**config.mk**
```make
export PLATFORM = asap7
export DESIGN_NAME = led_display_frame_writer_flat
export DESIGN_NICKNAME = d
export VERILOG_FILES = /design/src/rtl/led_display_frame_writer_pkg.sv /design/src/rtl/led_display_frame_writer_if.sv /design/src/rtl/led_display_frame_writer.sv /design/src/flat_wrapper.sv
export SDC_FILE = /design/constraint.sdc
export NUM_CORES = 1
export LEC_CHECK = 0
export ABC_AREA = 1
export BUFFER_PORTS_ARGS = -buffer_cell BUFx2_ASAP7_75t_R
export CAP_MARGIN = 15
export CORE_MARGIN = 1
export CORE_UTILIZATION = 35
export CORNER = BC
export DETAILED_ROUTE_END_ITERATION = 8
export GPL_TIMING_DRIVEN = 0
export PLACE_DENSITY_LB_ADDON = 0.15
export SYNTH_ARGS = -nofsm -noshare
export SYNTH_HDL_FRONTEND = slang
export SYNTH_SLANG_ARGS = --single-unit
```
**constraint.sdc**
```tcl
# times in ps, capacitances in fF
create_clock -name clk_in -period 200 [get_ports clk_in]
set_input_delay 40 -clock clk_in [delete_from_list [all_inputs] [get_ports clk_in]]
set_output_delay 40 -clock clk_in [all_outputs]
set_load 10 [all_outputs]
```
**src/rtl/led_display_frame_writer_pkg.sv**
```systemverilog
// led_display_frame_writer_pkg: shared frame-RAM geometry, pixel type and address map
// Contents:
//    FB_ADDR_W / FB_DATA_W      frame RAM address and word widths
//    FB_TOP_LSB / FB_BOT_LSB    bit offsets of the top-half and bottom-half pixels in a word
//    pixel_rgb_t                packed {r, g, b} pixel
//    fw_state_e                 frame-writer RMW states
//    fb_address()               {2'b00, buffer, row[3:0], col[5:0]}; also used by the RAM controller
package led_display_frame_writer_pkg;
   localparam int FB_ADDR_W  = 13;
   localparam int FB_DATA_W  = 64;
   localparam int FB_TOP_LSB = 0;
   localparam int FB_BOT_LSB = 24;
   typedef struct packed {
      logic [7:0] r;
      logic [7:0] g;
      logic [7:0] b;
   } pixel_rgb_t;
   typedef enum logic [1:0] {S_IDLE, S_RD, S_WAIT, S_WR} fw_state_e;
   function automatic logic [FB_ADDR_W-1:0] fb_address(input logic buf_sel, input logic [3:0] row,
                                                       input logic [5:0] col);
      return {2'b00, buf_sel, row, col};
   endfunction
endpackage

```
**src/rtl/led_display_frame_writer_if.sv**
```systemverilog
// led_display_frame_writer_if: single-pixel valid/ready write stream
// Signals:
//    pixel_x_in      column 0..63
//    pixel_y_in      row 0..31
//    pixel_rgb_in    {r, g, b}
//    pixel_valid_in  pixel offered by the producer (master)
//    pixel_ready_out pixel taken by the frame writer (slave) when valid && ready
interface led_display_frame_writer_if;
   import led_display_frame_writer_pkg::*;
   logic [5:0] pixel_x_in;
   logic [4:0] pixel_y_in;
   pixel_rgb_t pixel_rgb_in;
   logic       pixel_valid_in;
   logic       pixel_ready_out;
   modport master (output pixel_x_in, pixel_y_in, pixel_rgb_in, pixel_valid_in, input pixel_ready_out);
   modport slave  (input pixel_x_in, pixel_y_in, pixel_rgb_in, pixel_valid_in, output pixel_ready_out);
endinterface

```
**src/rtl/led_display_frame_writer.sv**
```systemverilog
// led_display_frame_writer: read-modify-write pixel updates into the back half of a double-buffered frame RAM
// Ports:
//    clk_in, n_reset_in    clock, synchronous active-low reset
//    pix                   pixel write stream (slave side)
//    commit_in             pulse: back buffer complete, request swap
//    commit_pending_out    swap requested, not yet done
//    frame_sync_in         pulse at start of row 0 from the RAM controller
//    front_buffer_out      buffer being displayed (controller address bit 10)
//    ram_*                 frame RAM port B (address, write data, write enable, read data)
module led_display_frame_writer
   import led_display_frame_writer_pkg::*;
#(
   parameter int NUM_ROW_PIXELS = 32,
   parameter int NUM_COL_PIXELS = 64,
   parameter int RAM_RD_LATENCY = 2
) (
   input  logic                     clk_in,
   input  logic                     n_reset_in,
   led_display_frame_writer_if.slave pix,
   input  logic                     commit_in,
   output logic                     commit_pending_out,
   input  logic                     frame_sync_in,
   output logic                     front_buffer_out,
   output logic [FB_ADDR_W-1:0]     ram_address_out,
   output logic [FB_DATA_W-1:0]     ram_wdata_out,
   output logic                     ram_write_en_out,
   input  logic [FB_DATA_W-1:0]     ram_rdata_in
);
   localparam int X_W = $clog2(NUM_COL_PIXELS);
   localparam int Y_W = $clog2(NUM_ROW_PIXELS);
   fw_state_e            state_q, state_d;
   logic [1:0]           cnt_q, cnt_d;
   logic [X_W-1:0]       x_q;
   logic [Y_W-1:0]       y_q;
   pixel_rgb_t           rgb_q;
   logic                 back_q;
   logic [FB_DATA_W-1:0] wdata_q, merged;
   logic                 pending_q, front_q;
   logic                 accept, rd_done, swap;

   assign pix.pixel_ready_out = n_reset_in && state_q == S_IDLE && !pending_q;
   assign accept              = pix.pixel_valid_in && pix.pixel_ready_out;
   assign rd_done             = state_q == S_WAIT && cnt_q == 2'd0;
   // A swap only uses a sync seen while the request is already registered and no RMW is in flight.
   assign swap                = pending_q && state_q == S_IDLE && frame_sync_in;

   always_comb begin
      state_d = state_q;
      case (state_q)
         S_IDLE:  state_d = accept ? S_RD : S_IDLE;
         S_RD:    state_d = S_WAIT;
         S_WAIT:  state_d = rd_done ? S_WR : S_WAIT;
         default: state_d = S_IDLE;
      endcase
      cnt_d = accept ? 2'(RAM_RD_LATENCY - 1) : state_q == S_WAIT ? cnt_q - 2'd1 : cnt_q;
      // Keep the other half of the word as read, replace ours, force the spare bits to zero.
      merged = ram_rdata_in;
      merged[FB_DATA_W-1:48] = '0;
      if (y_q[Y_W-1]) merged[FB_BOT_LSB +: 24] = rgb_q;
      else merged[FB_TOP_LSB +: 24] = rgb_q;
   end

   always_ff @(posedge clk_in) begin
      if (!n_reset_in) begin
         state_q   <= S_IDLE;
         cnt_q     <= '0;
         x_q       <= '0;
         y_q       <= '0;
         rgb_q     <= '0;
         back_q    <= 1'b0;
         wdata_q   <= '0;
         pending_q <= 1'b0;
         front_q   <= 1'b0;
      end else begin
         state_q   <= state_d;
         cnt_q     <= cnt_d;
         x_q       <= accept ? pix.pixel_x_in : x_q;
         y_q       <= accept ? pix.pixel_y_in : y_q;
         rgb_q     <= accept ? pix.pixel_rgb_in : rgb_q;
         back_q    <= accept ? ~front_q : back_q;
         wdata_q   <= rd_done ? merged : wdata_q;
         pending_q <= swap ? 1'b0 : pending_q | commit_in;
         front_q   <= front_q ^ swap;
      end
   end

   assign ram_address_out    = fb_address(back_q, y_q[Y_W-2:0], x_q);
   assign ram_wdata_out      = wdata_q;
   assign ram_write_en_out   = state_q == S_WR;
   assign commit_pending_out = pending_q;
   assign front_buffer_out   = front_q;
endmodule

```
**src/flat_wrapper.sv**
```systemverilog
// flat-port wrapper written by rule: the top's interface ports become plain ports
module led_display_frame_writer_flat import led_display_frame_writer_pkg::*;
#(
   parameter int NUM_ROW_PIXELS = 32,
   parameter int NUM_COL_PIXELS = 64,
   parameter int RAM_RD_LATENCY = 2
)
  (clk_in, n_reset_in, commit_in, commit_pending_out, frame_sync_in, front_buffer_out, ram_address_out, ram_wdata_out, ram_write_en_out, ram_rdata_in, pix_pixel_x_in, pix_pixel_y_in, pix_pixel_rgb_in, pix_pixel_valid_in, pix_pixel_ready_out);
  led_display_frame_writer_if pix_i ();
  input  logic clk_in;
  input  logic n_reset_in;
  input  logic commit_in;
  output logic commit_pending_out;
  input  logic frame_sync_in;
  output logic front_buffer_out;
  output logic [FB_ADDR_W-1:0] ram_address_out;
  output logic [FB_DATA_W-1:0] ram_wdata_out;
  output logic ram_write_en_out;
  input  logic [FB_DATA_W-1:0] ram_rdata_in;
  input wire logic [$bits(pix_i.pixel_x_in)-1:0] pix_pixel_x_in;
  input wire logic [$bits(pix_i.pixel_y_in)-1:0] pix_pixel_y_in;
  input wire logic [$bits(pix_i.pixel_rgb_in)-1:0] pix_pixel_rgb_in;
  input wire logic [$bits(pix_i.pixel_valid_in)-1:0] pix_pixel_valid_in;
  output wire logic [$bits(pix_i.pixel_ready_out)-1:0] pix_pixel_ready_out;
  assign pix_i.pixel_x_in = pix_pixel_x_in;
  assign pix_i.pixel_y_in = pix_pixel_y_in;
  assign pix_i.pixel_rgb_in = pix_pixel_rgb_in;
  assign pix_i.pixel_valid_in = pix_pixel_valid_in;
  assign pix_pixel_ready_out = pix_i.pixel_ready_out;
  led_display_frame_writer #(.NUM_ROW_PIXELS(NUM_ROW_PIXELS), .NUM_COL_PIXELS(NUM_COL_PIXELS), .RAM_RD_LATENCY(RAM_RD_LATENCY)) u_core (.clk_in(clk_in), .n_reset_in(n_reset_in), .pix(pix_i), .commit_in(commit_in), .commit_pending_out(commit_pending_out), .frame_sync_in(frame_sync_in), .front_buffer_out(front_buffer_out), .ram_address_out(ram_address_out), .ram_wdata_out(ram_wdata_out), .ram_write_en_out(ram_write_en_out), .ram_rdata_in(ram_rdata_in));
endmodule
```
==> metrics.md <==
| Metric | Value |
|---|---|
| Outcome | completed |
| Area leader, netlist | DFFHQNx1 |
| Vias in the first global route | approximately 5.6k |
| XOR/XNOR share of the synthesized area | 0.631% |
| IO Count | 185 |
| Compound-Gate Fraction of Synth Area | between 20 and 30% |
| Final nets | 910 |
| Router iterations before antenna repair | 4 |
| Initial Util | 35.6% |
| Worst-Margin Slew | 70.2 ps |
| GRT Resource Usage Total | 7.79% |
| Syn Inst Count | 624 |
| Hold WC Path Type | input port to flop |
| Post-synth cell types | 21 |
| Routability cong. | 0.546 |
| Final setup fails | 0 |
| Leakage | between 50 and 60 nW |
| Post-Route WL | 1.77 mm |
| Layout cell share with drive strength beyond 1 | 31.1% |
| Die height | around 17 µm |
| Longest Clk Path Bufs | 2 |
| GRT Residual Overflow | 0 |
| Initial DRC count | 57 |
| Synth Area per Inst | 0.122 µm² |
| Adder-cell share of the synthesized area | 0% |
| Antenna cells | 0 |
| Cell Rows | 54 |
| CP top delay family | flip-flops |
| Crit path capture type | output pin |
| Die area | 281 µm² |
| Synth Warn # | 1 |
| Final TNS setup | 0 ps |
| CP Data Arrival Time | ~150 ps |
| Final Non-Filler Cells | 918 |
| Final ANT Viol Nets | 0 |
| Crit path max fanout | 2 |
| Largest net degree at the start of global routing | 14 |
| Clk_skew | 4.36 ps |
| Asr flop ratio synth | 0% |
| Post-Route Hold Slack | 3.27 ps |
| Post-synthesis simple-gate area fraction | 26.6% |
| Core Region | 214 µm² |
| Worst-Skew Late Latency | 49 ps |
| Mapped cell area | approximately 76 µm² |
| CP cell instances | NAND2x2 > NOR2x2 > BUFx6f > BUFx12f |
| Post-layout min period | 193 ps |
| Most frequent cells after synthesis | NOR2x1 (128), OAI21x1 (108), DFFHQNx1 (90), INVx1 (90), BUFx2 (46) |
| Ys flop type | DFFHQNx1 |
| Dpl hpwl | about 1.5 mm |
| CTS tree | done |
| Max Cap Viol | 0 |
| #FFs+latches synth | 90 |
| First-pass GRT wire length | 2.76 mm |
| Layout area overhead | 22.9% |
| Synth top area cells | DFFHQNx1 (34%), OAI21x1 (17%), NOR2x1 (15%) |
| Slowest stage cell, crit path | DFFHQNx2 |
| Total clock sinks | 90 |
| Fmax | slightly above 5000 MHz |
| Largest family of logic cells by synthesized area | simple AND/OR/NAND/NOR gates |
| DR vias | 5368 |
| Worst Setup Start Kind | flop |
| Clock-pin slew on the worst setup and hold paths | 21 ps |
| Slew Limit Headroom | 78.1% |
| DRC violations left | 0 |
| Worst EP required | 160 ps |
| Worst path max stage delay | a little under 50 ps |
| Kind of critical path | flop to output pin |
| Sequential area share after synthesis | 34.4% |
| Pins Over Slew Limit | 0 |
| Fin. Hold Viols | 0 |
| Quantity of I/O buffers inserted on ports | 149 |
| Root buf cell | BUFx4 |
| Routed len/inst | 1.92 µm |
| Area share of the largest cell type after synthesis | 34.4% |
| Number of hold buffers added after cts | 0 |
| DIE WIDTH | 16.8 µm |
| CP bufs+invs | 2 |
| Cell Count Post-Placement | 898 |
| CTS buffer count | 9 |
| Period utilisation layout | between 90% and 100% |
| Worst VDD drop | 0.00533 V |
| Top-count cell post-synth | NOR2x1 |
| H-Tree Depth | 3 |
| Via/cell ratio | 5.85 |
| PD cells | about 20000 mW/mm² |
## metal layers
| metal | vias to the layer above | global-route usage [%] | routed length, µm |
|---|---|---|---|
| M1 | 2266 | - | - |
| M2 | 2736 | 16.6 | 699 |
| M3 | 272 | 15.0 | 806 |
| M4 | 94 | 3.38 | 164 |
| M5 | 0 | 3.17 | 96 |
| M6 | 0 | 0 | 0 |
| M7 | - | 0 | 0 |
## power breakdown
| group | switching (mW) | internal [mW] | leakage, nW |
|---|---|---|---|
| Clock | 0.230 | 0.223 | 1.49 |
| Combinational | 0.408 | 0.191 | 40.4 |
| Sequential | 0.0252 | 0.752 | 14.8 |
| Total | 0.664 | 1.17 | 56.7 |
## path summary, 6_finish.rpt
kind | cells after the start | startpoint | slack [ps] | to
worst min-delay path | 2 | commit_in | 3 | u_core.commit_pending_out$_SDFF_PP0_
worst min register to register | 3 | u_core.back_q$_SDFFE_PN0P_ | 44 | u_core.back_q$_SDFFE_PN0P_
worst max-delay path | 4 | u_core.state_q[0]$_SDFF_PN0_ | 7 | pix_pixel_ready_out
worst max register to register | 9 | u_core.state_q[1]$_SDFF_PN0_ | 19 | u_core.ram_wdata_out[13]$_SDFFE_PN0P_
## state kept, by name, summed over array words and instances (netlist names)
signal                     count
u_core.state_q                 2
u_core.front_buffer_out        1
u_core.y_q                     5
u_core.ram_wdata_out          48
u_core.cnt_q                   2
u_core.x_q                     6
u_core.commit_pending_out      1
u_core.rgb_q                  24
u_core.back_q                  1
## metrics by stage
step / total power [mW] / utilization [%] / worst slack, ps / cell area (µm²)
4_1_cts: 1.84 / 43.6 / 0.646 / 93.5
2_1_floorplan: 1.27 / - / 41.8 / 77.0
5_1_grt: 1.88 / 43.8 / -0.000291 / 93.7
6_report: 1.83 / 43.8 / 6.92 / 93.7
3_3_place_gp: 1.39 / 42.5 / 11.4 / 91.0
3_5_place_dp: 1.40 / 42.5 / 11.4 / 91.0
## layout make-up
cell class	count	area [µm²]
Fill cell	1200	120
Multi-Input combinational cell	373	40.1
Sequential cell	90	26.3
Timing Repair Buffer	154	11.5
Buffer	67	5.95
Inverter	93	4.11
Tap cell	108	3.15
Clock buffer	15	1.85
Tie cell	18	0.787
## cells in the final DEF, fill, tap and decap left out, drive strengths merged
| master | n |
|---|---|
| XOR2 | 3 |
| NAND2 | 32 |
| AND2 | 2 |
| TIELO | 18 |
| INV | 93 |
| NOR2 | 129 |
| NAND3 | 36 |
| BUF | 236 |
| AOI21 | 38 |
| DFFHQN | 90 |
| OAI21 | 108 |
| OA21 | 1 |
| AO21 | 24 |
## worst register-to-register path, delay by kind of cell (launching register included)
family | cells | stage delay [ps]
buffers and inverters | 5 | 76
and+or+nand+nor | 4 | 48
DFF | 1 | 48
## logic make-up (layout without fill, tap and decap cells)
family                    count (synthesis)  after routing
DFF                                      90             90
AOI/OAI and AO/OA                       171            171
xor gates and xnor gates                  3              3
other                                     1             18
buffers and inverters                   160            329
and+or+nand+nor                         199            199
## what timing repair did
| action | in CTS | in global routing |
|---|---|---|
| pin swaps | 1 | 3 |
| setup buffers | 4 | 1 |
| endpoints found under the setup margin | 1 | 2 |
| resized for setup | 8 | 4 |
No activity file was read; power rests on OpenSTA's default activity.
